===== src/rtl/ft_pkg.sv =====
// ft_pkg: shared types and constants for the fault-tolerance recovery writer.
package ft_pkg;
  typedef enum logic [2:0] {IDLE, HALT, READ, DRAIN, SETPC, RESUME} rw_state_e;
  localparam int RCNT_WIDTH = 8;
  function automatic int nregs(input int aw);
    return 1 << aw;
  endfunction
endpackage


===== src/rtl/ft_recovery_writer.sv =====
// ft_recovery_writer: halts both lockstep cores, restores GPRs 1..NREGS-1 and PC from shadow state, then resumes.
module ft_recovery_writer
  import ft_pkg::*;
#(
  parameter int ADDR_WIDTH   = 5,
  parameter int DATA_WIDTH   = 32,
  parameter int HALT_TIMEOUT = 64
) (
  input  logic                  clk_i,
  input  logic                  rst_i,
  input  logic                  error_i,
  input  logic                  halted_a_i,
  input  logic                  halted_b_i,
  output logic [ADDR_WIDTH-1:0] sgpr_raddr_o,
  input  logic [DATA_WIDTH-1:0] sgpr_rdata_i,
  input  logic [DATA_WIDTH-1:0] spc_i,
  output logic                  halt_req_o,
  output logic                  fetch_block_o,
  output logic                  rf_we_o,
  output logic [ADDR_WIDTH-1:0] rf_waddr_o,
  output logic [DATA_WIDTH-1:0] rf_wdata_o,
  output logic                  pc_set_o,
  output logic [DATA_WIDTH-1:0] pc_o,
  output logic                  done_o,
  output logic                  fatal_o,
  output logic [RCNT_WIDTH-1:0] recovery_cnt_o
);
  localparam int NREGS = nregs(ADDR_WIDTH);
  localparam int TW = $clog2(HALT_TIMEOUT + 1);
  rw_state_e state, nxt;
  logic [ADDR_WIDTH-1:0] addr;
  logic [TW-1:0] wait_cnt;
  logic pending, acks, timeout;
  assign acks = halted_a_i & halted_b_i;
  assign timeout = state == HALT && !fatal_o && !acks && wait_cnt == TW'(HALT_TIMEOUT - 1);
  assign halt_req_o = state inside {HALT, READ, DRAIN, SETPC};
  assign fetch_block_o = halt_req_o;
  assign pc_set_o = state == SETPC;
  assign done_o = state == RESUME;
  assign sgpr_raddr_o = state == READ ? addr : '0;
  always_comb begin
    nxt = state;
    case (state)
      IDLE:    nxt = error_i ? HALT : IDLE;
      HALT:    nxt = (!fatal_o && acks) ? READ : HALT;
      READ:    nxt = addr == ADDR_WIDTH'(NREGS - 1) ? DRAIN : READ;
      DRAIN:   nxt = SETPC;
      SETPC:   nxt = RESUME;
      RESUME:  nxt = (pending || error_i) ? HALT : IDLE;
      default: nxt = IDLE;
    endcase
  end
  // Write stage trails the zero-latency sgpr read by one cycle.
  always_ff @(posedge clk_i) begin
    if (rst_i) begin
      state          <= IDLE;
      addr           <= '0;
      wait_cnt       <= '0;
      pending        <= 1'b0;
      fatal_o        <= 1'b0;
      rf_we_o        <= 1'b0;
      rf_waddr_o     <= '0;
      rf_wdata_o     <= '0;
      pc_o           <= '0;
      recovery_cnt_o <= '0;
    end else begin
      state          <= nxt;
      addr           <= state == READ ? addr + 1'b1 : ADDR_WIDTH'(1);
      wait_cnt       <= (state == HALT && !acks && !fatal_o) ? wait_cnt + 1'b1 : '0;
      pending        <= state == RESUME ? 1'b0 : pending | (error_i && state != IDLE);
      fatal_o        <= fatal_o | timeout;
      rf_we_o        <= state == READ;
      rf_waddr_o     <= state == READ ? addr : '0;
      rf_wdata_o     <= state == READ ? sgpr_rdata_i : '0;
      pc_o           <= state == DRAIN ? spc_i : '0;
      recovery_cnt_o <= (state == SETPC && recovery_cnt_o != '1) ? recovery_cnt_o + 1'b1 : recovery_cnt_o;
    end
  end
endmodule


===== config.mk =====
export PLATFORM = asap7
export DESIGN_NAME = ft_recovery_writer
export DESIGN_NICKNAME = d
export VERILOG_FILES = /design/src/rtl/ft_pkg.sv /design/src/rtl/ft_recovery_writer.sv
export SDC_FILE = /design/constraint.sdc
export NUM_CORES = 1
export LEC_CHECK = 0
export ABC_AREA = 1
export BUFFER_PORTS_ARGS = -buffer_cell BUFx2_ASAP7_75t_R
export CORE_MARGIN = 1
export CORE_UTILIZATION = 54
export CORNER = WC
export DETAILED_ROUTE_END_ITERATION = 7
export PLACE_DENSITY = 0.94
export SYNTH_ARGS = -nofsm -noshare
export SYNTH_HDL_FRONTEND = slang
export SYNTH_SLANG_ARGS = --single-unit

===== constraint.sdc =====
# times in ps, capacitances in fF
create_clock -name clk_i -period 540 [get_ports clk_i]
set_input_delay 108 -clock clk_i [delete_from_list [all_inputs] [get_ports clk_i]]
set_output_delay 108 -clock clk_i [all_outputs]
set_load 1 [all_outputs]

### Yosys cells after proc, flatten, opt, wreduce, memory -nomap -nowiden

Index checks and enable logic that the tools add are counted.

* reductions and logical operators: 18
* $add $sub $neg: 3
* bitwise gates (word level): 6
* multiplexer cells: 7
* equal/unequal tests: 8

Operators by type and width (count)
* $pmux 3 s6: 1
* $add 8x1->8 const B: 1
* $logic_and 1x1->1: 8
* $ne 8x8->1 const B: 1
* $reduce_or 2->1: 4
* $add 7x1->7 const B: 1
* $eq 7x6->1 const B: 1
* $eq 3x2->1 const B: 2
* $eq 3x3->1 const B: 2
* $add 5x1->5 const B: 1
* $eq 5x5->1 const B: 1
* $mux 5: 1
* $mux 1: 4
* $reduce_bool 4->1: 1
* $eq 3x1->1 const B: 1
* $logic_not 3->1: 1
* $not 1->1: 3
* $reduce_bool 3->1: 1
* $logic_not 1->1: 2
* $mux 2: 1
* $or 1x1->1: 2
* $and 1x1->1: 1
* $logic_or 1x1->1: 1

* word-level logic and storage cells: 53
* output and inout port bits: 88
* bits of input ports: 69
* register bits: 95

### Logic depth before layout (Yosys ltp)

Gate-level depths: netlist of the first run.

* depth in word-level cells: 6
* depth in mapped cells: 7
* depth with buffers taken out: 6

### Worst setup path before layout of the first run

OpenSTA, ideal clock, no wires.

* path type: reg2out
* start: register state[1]
* end: output port halt_req_o
* data arrival time: 296.3 ps
* data required time: 432.0 ps
* cell stages (with the launch flop): 6
* buffers on the path: 2
* setup slack: 135.7 ps
* cell sequence: DFFHQNx1 -> INVx3 -> AND3x4 -> BUFx6f -> OR3x1 -> BUFx2

* cells in the longest elaborated chain, start to end: 2
* elaborated cells on any way between the ends: 5
* classes of those cells: eq/ne (4); reduce/logical (1)

RTL lines
* from (decl): line ft_recovery_writer.sv:30 `rw_state_e state, nxt;`
* from (signal assigned): line ft_recovery_writer.sv:67 `state <= nxt;`
* $eq 3x1->1 (tied with other cells): line ft_recovery_writer.sv:36 `assign halt_req_o = state inside {HALT, READ, DRAIN, SETPC};`
* $reduce_bool 4->1 (*): line ft_recovery_writer.sv:36
* to (decl): line ft_recovery_writer.sv:17 `output logic halt_req_o,`

Mark *: on every way between the ends. The rest lies on a longest branch, timed or not.

### Final worst setup path of the first run

Ends and elaborated chain as after synthesis.

==> results.py, run 1 <==
metrics = {
    "route": {
        "drt_iter0_drc": 85,
        "ant_nets": 0,
        "route.m4.wl_um": 139,
        "drtPass1Iterations": 4,
        "vias": 3836,
        "routed_via_density": 6.00,
        "drc": 0,
        "wl_m2_um": 338,
        "routed_wl_um": 1090,
        "wl_per_cell_um": 1.70,
        "wl_m3_um": 504,
        "highest-signal-layer": "M5",
    },
    "placed_design": {
        "placed_cells": 611,
        "io_buffer_count": 156,
        "dp_hpwl_um": 835,
        "gp_congestion": 0.539,
    },
    "worst_hold_path": {
        "min_path_cells": 2,
        "hold_path_startpoint": "sgpr_rdata_i[21]",
        "hp-class": "in -> reg",
        "whs_endpoint": "rf_wdata_o[21]$_SDFF_PP0_",
    },
    "synth": {
        "netlist_area_um2": 52.7,
        "synth_nets": 471,
        "synth.avg_cell_area_um2": 0.131,
        "syn-instance-count": 402,
        "yosysWarnings": 1,
        "synth_cell_type_count": 30,
        "ys_seq_area_frac": 0.525,
        "synth-seq-cells": 95,
    },
    "critical_path": {
        "r2r_start": "state[1]$_SDFF_PP0_",
        "r2r_end": "recovery_cnt_o[6]$_SDFFE_PP0P_",
        "required_ps": 432,
        "endpoint_kind": "output port",
        "arrival_ps": 417,
        "startpoint_type": "flip-flop",
        "reg2reg_depth": 7,
        "crit_fanout": 20,
        "path_class": "reg -> out",
        "rrSetupSlack_ps": 156,
    },
    "clock_network": {
        "tritoncts": "done",
        "cts_made_buffers": 9,
        "ctsHoldBuffers": 0,
        "ctsLongestPathBuffers": 2,
        "cts-root-buf": "BUFx2",
        "clock-sinks": 95,
        "htree_num_levels": 3,
        "worst_skew_pair.late_latency_ps": 102,
        "cts.clk_slew.worst_paths_ps": 72,
    },
    "global_routing": {
        "grt_overflow": 0,
        "grt_pass1_wl_um": 1640,
        "grt_use_total": 0.0919,
        "grt_start_max_net_pins": 40,
        "grt_pass1_vias": 3655,
    },
    "floorplan": {
        "rows": 36,
        "die_w_um": 11.9,
        "die_area_um2": 141,
        "start_util": 0.552,
        "core_area_um2": 95.5,
        "chipHeight_um": 11.9,
        "io_pins": 157,
    },
    "power_and_ir_drop": {
        "power.density_nw_per_um2": 4340,
        "leakage_nw": 888,
        "vdd_drop_max_v": 0.00181,
    },
    "timing": {
        "max_slew_margin": 0.539,
        "fmax_mhz": 1910,
        "period_share": 0.972,
        "finalMaxSlewViolations": 0,
        "fin_setup_tns_ps": 0,
        "period_minus_slack_ps": 525,
        "tightest_slew_ps": 148,
        "setup_viol": 0,
        "rsz0062_at_grt": "true",
        "hold_viol": 0,
        "worst_clock_skew_ps": 12.0,
    },
    "final_layout": {
        "antenna_cells": 0,
        "fin_cells": 639,
        "syn_to_final_growth_pct": 28.1,
        "fill_cells": 447,
        "drive_gt1_frac": 0.388,
        "nets": 631,
    },
    "job": {
        "cap_violations": 0,
    },
    "outcome": {
        "status": "completed",
    },
}
[how the worst max path moves through the flow]
stage                        startpoint         end  slack [ps]
floorplan           state[1]$_SDFF_PP0_  halt_req_o         136
global placement    state[2]$_SDFF_PP0_      done_o         109
detailed placement  state[2]$_SDFF_PP0_      done_o         105
CTS                 state[2]$_SDFF_PP0_      done_o           1
global route        state[0]$_SDFF_PP0_  halt_req_o          -4
finish              state[1]$_SDFF_PP0_  halt_req_o          15
[synth_stat cells (all sizes together)]
cell	number	share of area
INV	106	0.090
DFFHQN	95	0.53
AND3	40	0.069
AND5	32	0.071
NOR2	30	0.052
BUF	24	0.039
NAND2	19	0.035
AOI21	12	0.027
AND2	9	0.016
AO21	9	0.015
OAI21	6	0.013
OR3	5	0.0083
NOR3	4	0.012
AND4	3	0.0064
XOR2	3	0.0091
NAND3	2	0.0061
OA21	1	0.0019
OR2	1	0.0017
XNOR2	1	0.0030
[layer usage]
metal,vias up,track usage
M1,1582,-
M2,1897,0.177
M3,256,0.183
M4,101,0.0370
M5,0,0.0563
M6,0,0
M7,-,0
[cell type report]
type                            instances  area [um^2]  share of cell area
Clock buffer                           14         1.84              0.0272
Clock inverter                          2        0.175             0.00259
Inverter                              106         4.78              0.0708
Multi-Input combinational cell        178         18.3               0.271
Sequential cell                        95         27.7               0.410
Tap cell                               72         2.10              0.0311
Timing Repair Buffer                  172         12.6               0.187
[flip-flops by register name, summed over array words and instances (netlist names)]
name / flops
recovery_cnt_o: 8
rf_wdata_o: 32
fatal_o: 1
pending: 1
rf_we_o: 1
state: 3
addr: 5
rf_waddr_o: 5
pc_o: 32
wait_cnt: 7
[what timing repair did]
item	in CTS	in global routing
setup buffers	2	9
endpoints found under the setup margin	4	8
cloned	0	1
pin swaps	0	2
hold endpoints to repair	0	0
resized for setup	2	6
[cells by family after synthesis]
family / synth area share
buf+inv: 0.129
simple gates: 0.277
compound gates: 0.0567
xor+xnor: 0.0122
flops: 0.525
[worst max-delay path, cell delays in order (launching register included)]
cell	delay, ps
DFFHQNx1	121
INVx3	28
AND3x4	67
OR3x1	59
BUFx2	36
[placed cells by master (no fill, tap or decap)]
cell      instances
AND5x1           32
XNOR2x2           1
OR3x1             5
AND3x1           38
INVx1           100
BUFx24            2
AND4x2            2
NOR2x2            2
DFFHQNx2          1
NOR2x1           28
AND3x2            2
AND2x2            8
AND4x1            1
AOI21x1          12
XOR2x2            3
AND2x4            1
INVx5             1
BUFx3             1
NAND2x2           3
INVx2             3
INVx4             1
OAI21x1           6
BUFx6f            1
AO21x1            9
OR2x2             1
BUFx4f            2
AND3x4            1
DFFHQNx1         94
NAND3x1           2
INVx3             3
NOR3x1            4
NAND2x1          16
OA21x2            1
BUFx2           180
[power breakdown]
part           internal [mW]  switching (mW)
sequential             0.165         0.00102
clock                 0.0506          0.0534
combinational         0.0105          0.0116
[stage by stage]
step | setup WS [ps] | total power [mW] | hold WS, ps | utilization | area (um^2)
after CTS | 1.44 | 0.292 | 16.1 | 0.698 | 66.7
after floorplan | 136 | 0.186 | 78.0 | - | 52.7
after global routing | -4.45 | 0.300 | 7.37 | 0.707 | 67.6
after detailed placement | 105 | 0.195 | 81.9 | 0.676 | 64.5
final | 15.4 | 0.293 | 18.9 | 0.707 | 67.6
after global placement | 109 | 0.194 | 79.7 | 0.676 | 64.5
Power figures use the tool's default switching activity.
==> inputs of run 2 (changes only) <==
--- a/config.mk
+++ b/config.mk
@@ -11,7 +11,7 @@
 export CORE_UTILIZATION = 54
 export CORNER = WC
 export DETAILED_ROUTE_END_ITERATION = 7
-export PLACE_DENSITY = 0.94
+export PLACE_DENSITY = 0.89
 export SYNTH_ARGS = -nofsm -noshare
 export SYNTH_HDL_FRONTEND = slang
 export SYNTH_SLANG_ARGS = --single-unit
==> run 2 against run 1 <==
Sequential power about the same. Combinational power decreased by 2%. Final cell count unchanged. Critical path type unchanged. Largest cell class unchanged.
==> results.py, run 2 (synthesis results as in run 1) <==
metrics = {
    "floorplan": {
        "die_area_um2": 141,
        "io_pins": 157,
        "rows": 36,
        "core_area_um2": 95.5,
        "die_w_um": 11.9,
        "chipHeight_um": 11.9,
        "start_util": 0.552,
    },
    "route": {
        "wl_per_cell_um": 1.66,
        "routed_wl_um": 1060,
        "wl_m2_um": 332,
        "route.m4.wl_um": 131,
        "wl_m3_um": 485,
        "routed_via_density": 5.89,
        "highest-signal-layer": "M5",
        "drtPass1Iterations": 3,
        "drc": 0,
        "vias": 3761,
        "drt_iter0_drc": 129,
        "ant_nets": 0,
    },
    "clock_network": {
        "worst_skew_pair.late_latency_ps": 100,
        "htree_num_levels": 3,
        "clock-sinks": 95,
        "cts_made_buffers": 9,
        "cts-root-buf": "BUFx2",
        "cts.clk_slew.worst_paths_ps": 67,
        "ctsLongestPathBuffers": 2,
        "tritoncts": "done",
    },
    "critical_path": {
        "slowest_delay_ps": 114,
        "path_class": "reg -> out",
        "cp_slowest_cell": "DFFHQNx2",
        "required_ps": 432,
        "path_cells": "BUFx6f -> INVx1 -> OR3x1 -> NAND2x1 -> OR3x1 -> BUFx2",
        "startpoint_type": "flip-flop",
        "endpoint_kind": "output port",
        "crit_fanout": 4,
        "crit_top_cell": "OR3x1",
        "arrival_ps": 411,
        "reg2reg_depth": 7,
        "critPathLaunch": "state[2]$_SDFF_PP0_",
        "rrSetupSlack_ps": 158,
        "path_buf_inv": 3,
        "critPathTopFamily": "flip-flops",
        "r2r_start": "state[1]$_SDFF_PP0_",
        "r2r_end": "recovery_cnt_o[6]$_SDFFE_PP0P_",
    },
    "power_and_ir_drop": {
        "seq_power_share": 0.579,
        "vdd_drop_max_v": 0.00178,
        "p_int_mw": 0.223,
        "power.density_nw_per_um2": 4260,
        "netSwitchingFraction": 0.219,
        "p_sw_mw": 0.0630,
        "combPwrFrac": 0.078,
        "pwr-share-clk": 0.343,
        "leakage_nw": 885,
    },
    "global_routing": {
        "grt_pass1_wl_um": 1600,
        "grt_pass1_vias": 3578,
        "grt_use_total": 0.0895,
        "grt_overflow": 0,
        "grt_start_max_net_pins": 40,
    },
    "final_layout": {
        "reg_top3": "pc_o (32), rf_wdata_o (32), recovery_cnt_o (8)",
        "nets": 631,
        "design_area_um2": 67.4,
        "drive_gt1_frac": 0.386,
        "final_cell_mix": "BUFx2, INVx1, DFFHQNx1, AND3x1, AND5x1",
        "fin_cells": 639,
        "syn_to_final_growth_pct": 27.9,
        "layout_commonest_cell": "BUFx2",
        "antenna_cells": 0,
    },
    "placed_design": {
        "io_buffer_count": 156,
        "gp_congestion": 0.542,
        "dpl_cell_area_um2": 64.5,
        "dp_slack_ps": 97.0,
        "placed_cells": 611,
        "dp_hpwl_um": 821,
    },
    "timing": {
        "worst_clock_skew_ps": 10.9,
        "hold_viol": 0,
        "setup_viol": 0,
        "fin_ws_ps": 20.8,
        "finalMaxSlewViolations": 0,
        "period_minus_slack_ps": 519,
        "rsz0062_at_grt": "false",
        "fmax_mhz": 1930,
        "tightest_slew_ps": 153,
        "max_slew_margin": 0.520,
        "whs_ps": 20.3,
        "fin_setup_tns_ps": 0,
        "period_share": 0.962,
    },
    "worst_hold_path": {
        "whs_endpoint": "rf_wdata_o[20]$_SDFF_PP0_",
        "min_path_cells": 2,
        "hold_path_startpoint": "sgpr_rdata_i[20]",
        "hp-class": "in -> reg",
    },
    "outcome": {
        "status": "completed",
    },
    "job": {
        "cap_violations": 0,
    },
}
-- run 2: worst max-delay path by stage --
stage,cells after the start,slack [ps],end
floorplan,5,136,halt_req_o
global placement,4,101,sgpr_raddr_o[3]
detailed placement,4,97,sgpr_raddr_o[3]
CTS,6,2,fetch_block_o
global route,6,0.4,fetch_block_o
finish,6,21,fetch_block_o
-- run 2: area by class of cell --
type                    instances  area (um^2)
clock buffers                  16         1.88
inverters                     106         4.77
multi-input cells             178         18.3
fillers                       443         28.1
flip-flops and latches         95         27.7
repair buffers                172         12.6
well taps                      72         2.10
-- run 2: power by group through the flow --
stage / sequential [mW] / combinational (mW) / clock [mW]
final: 0.166 / 0.0223 / 0.0985
after global routing: 0.167 / 0.0235 / 0.104
after CTS: 0.166 / 0.0219 / 0.0992
after detailed placement: 0.174 / 0.0212 / 0
after global placement: 0.173 / 0.0208 / 0
after floorplan: 0.173 / 0.0130 / 0
-- run 2: through the flow --
stage          total power, mW  utilization
6_report                 0.287        0.706
5_1_grt                  0.294        0.706
4_1_cts                  0.287        0.699
3_5_place_dp             0.195        0.676
3_3_place_gp             0.194        0.676
2_1_floorplan            0.186            -
-- run 2: what timing repair did --
| item | 4_1_cts | 5_1_grt |
|---|---|---|
| pin swaps | 1 | 2 |
| setup buffers | 4 | 7 |
| hold buffers | 0 | 0 |
| endpoints found under the hold margin | 0 | 0 |
| setup endpoints to repair | 7 | 7 |
| cloned | 0 | 1 |
| gates resized for setup | 1 | 1 |
-- run 2: layer usage --
layer  track usage  up-vias
M7               0        -
M6               0        0
M5          0.0587        0
M4          0.0304      105
M3           0.179      240
M2           0.173     1834
M1               -     1582
==> inputs of run 3 (changes only) <==
--- a/config.mk
+++ b/config.mk
@@ -11,6 +11,7 @@
 export CORE_UTILIZATION = 54
 export CORNER = WC
 export DETAILED_ROUTE_END_ITERATION = 7
+export MAX_ROUTING_LAYER = M5
 export PLACE_DENSITY = 0.89
 export SYNTH_ARGS = -nofsm -noshare
 export SYNTH_HDL_FRONTEND = slang
==> run 3 against run 2 <==
Via count down 0.43%. Critical endpoint is now halt_req_o. Sequential cell count stayed put. Combinational power is essentially flat. Clock power shrank 4.9%. Critical path type unchanged. Highest routed layer unchanged. Largest cell class unchanged.
==> results.py, run 3 (synthesis results as in run 1) <==
metrics = {
    "timing": {
        "whs_ps": 20.6,
        "finalMaxSlewViolations": 0,
        "hold_viol": 0,
        "fin_setup_tns_ps": 0,
        "setup_viol": 0,
        "rsz0062_at_grt": "false",
        "tightest_slew_ps": 148,
        "worst_clock_skew_ps": 11.4,
        "period_share": 0.961,
        "period_minus_slack_ps": 519,
        "fmax_mhz": 1930,
        "max_slew_margin": 0.539,
    },
    "worst_hold_path": {
        "hp-class": "in -> reg",
        "hold_path_startpoint": "sgpr_rdata_i[25]",
        "whs_endpoint": "rf_wdata_o[25]$_SDFF_PP0_",
        "min_path_cells": 2,
    },
    "floorplan": {
        "rows": 36,
        "start_util": 0.552,
        "io_pins": 157,
        "die_area_um2": 141,
        "chipHeight_um": 11.9,
        "core_area_um2": 95.5,
        "die_w_um": 11.9,
    },
    "critical_path": {
        "critPathLaunch": "state[1]$_SDFF_PP0_",
        "required_ps": 432,
        "critPathTopFamily": "simple AND/OR/NAND/NOR gates",
        "slowest_delay_ps": 120,
        "r2r_end": "state[0]$_SDFF_PP0_",
        "endpoint_kind": "output port",
        "rrSetupSlack_ps": 149,
        "r2r_start": "state[2]$_SDFF_PP0_",
        "reg2reg_depth": 6,
        "path_class": "reg -> out",
        "path_cells": "NAND2x2 -> NOR2x2 -> INVx4 -> NAND2x1 -> OR3x1 -> BUFx2",
        "crit_fanout": 4,
        "path_buf_inv": 2,
        "startpoint_type": "flip-flop",
        "cp_slowest_cell": "DFFHQNx1",
        "cp.depth": 6,
        "arrival_ps": 411,
    },
    "route": {
        "drc": 0,
        "ant_nets": 0,
        "wl_per_cell_um": 1.66,
        "drtPass1Iterations": 3,
        "drt_iter0_drc": 119,
        "wl_m2_um": 334,
        "routed_via_density": 5.91,
        "route.m4.wl_um": 122,
        "wl_m3_um": 475,
        "vias": 3745,
        "routed_wl_um": 1050,
    },
    "final_layout": {
        "reg_top3": "pc_o (32), rf_wdata_o (32), recovery_cnt_o (8)",
        "fin_cells": 634,
        "antenna_cells": 0,
        "drive_gt1_frac": 0.381,
        "final_cell_mix": "BUFx2, INVx1, DFFHQNx1, AND3x1, AND5x1",
        "layout_commonest_cell": "BUFx2",
        "nets": 628,
        "syn_to_final_growth_pct": 27.1,
        "fill_cells": 480,
        "final_util": 0.702,
    },
    "global_routing": {
        "grt_pass1_wl_um": 1600,
        "grt_start_max_net_pins": 40,
        "grt_overflow": 0,
        "grt_pass1_vias": 3629,
        "grt_use_total": 0.116,
    },
    "clock_network": {
        "ctsLongestPathBuffers": 2,
        "htree_num_levels": 3,
        "clock-sinks": 95,
        "cts_made_buffers": 9,
        "worst_skew_pair.late_latency_ps": 100,
        "tritoncts": "done",
        "cts-root-buf": "BUFx2",
        "cts.clk_slew.worst_paths_ps": 67,
        "ctsHoldBuffers": 0,
    },
    "power_and_ir_drop": {
        "seq_power_share": 0.590,
        "power_mw": 0.282,
        "vdd_drop_max_v": 0.00194,
        "p_sw_mw": 0.0628,
        "pwr-share-clk": 0.332,
        "power.density_nw_per_um2": 4210,
        "combPwrFrac": 0.078,
        "leakage_nw": 876,
        "p_int_mw": 0.218,
        "netSwitchingFraction": 0.222,
    },
    "job": {
        "cap_violations": 0,
    },
    "placed_design": {
        "placed_cells": 611,
        "gp_congestion": 0.572,
        "dp_hpwl_um": 811,
        "io_buffer_count": 156,
    },
    "outcome": {
        "status": "completed",
    },
}
run 3: cell count changes in the layout (fill, tap and decap cells not counted), sizes merged:
cell  before  now
BUF      188  182
INV      106  107
run 3: per-layer routing:
metal	GRT usage	share of wire	vias up
M1	-	-	1574
M2	0.175	0.32	1820
M3	0.175	0.45	245
M4	0.0266	0.12	106
M5	0.0653	0.11	0
M6	-	0	0
M7	-	0	-
run 3: cell type report:
class / count / area [um^2] / area share
Clock buffer: 13 / 1.62 / 0.0241
Clock inverter: 1 / 0.0729 / 0.00109
Inverter: 106 / 4.77 / 0.0711
Multi-Input combinational cell: 178 / 18.3 / 0.274
Sequential cell: 95 / 27.7 / 0.414
Tap cell: 72 / 2.10 / 0.0313
Timing Repair Buffer: 169 / 12.4 / 0.185
run 3: stage by stage:
stage	instance area (um^2)	setup WS, ps
CTS	66.7	3.01
global route	67.0	2.03
global placement	64.5	101
floorplan	52.7	136
detailed placement	64.5	95.5
finish	67.0	21.1
run 3: worst reg2reg max path, stage delays in order (launching register included):
cell      delay, ps
DFFHQNx2        127
BUFx2            60
BUFx2            73
AO21x1           57
OAI21x1          15
NOR2x1           20
AOI21x1          18
run 3: timing repair:
action	in CTS	in global routing
endpoints found under the setup margin	7	7
gates cloned	0	1
setup buffers	5	3
resized for setup	1	1
pin swaps	0	1
run 3: worst max path at each step:
stage	endpoint	slack (ps)
detailed placement	sgpr_raddr_o[3]	96
floorplan	halt_req_o	136
finish	halt_req_o	21
global route	halt_req_o	2
global placement	sgpr_raddr_o[3]	101
CTS	halt_req_o	3
run 3: power by group through the flow:
| stage | Clock [mW] | Combinational, mW | Sequential, mW |
|---|---|---|---|
| after floorplan | 0 | 0.0130 | 0.173 |
| after global placement | 0 | 0.0208 | 0.173 |
| after detailed placement | 0 | 0.0211 | 0.174 |
| after CTS | 0.0945 | 0.0217 | 0.166 |
| after global routing | 0.0992 | 0.0232 | 0.167 |
| final | 0.0937 | 0.0220 | 0.166 |
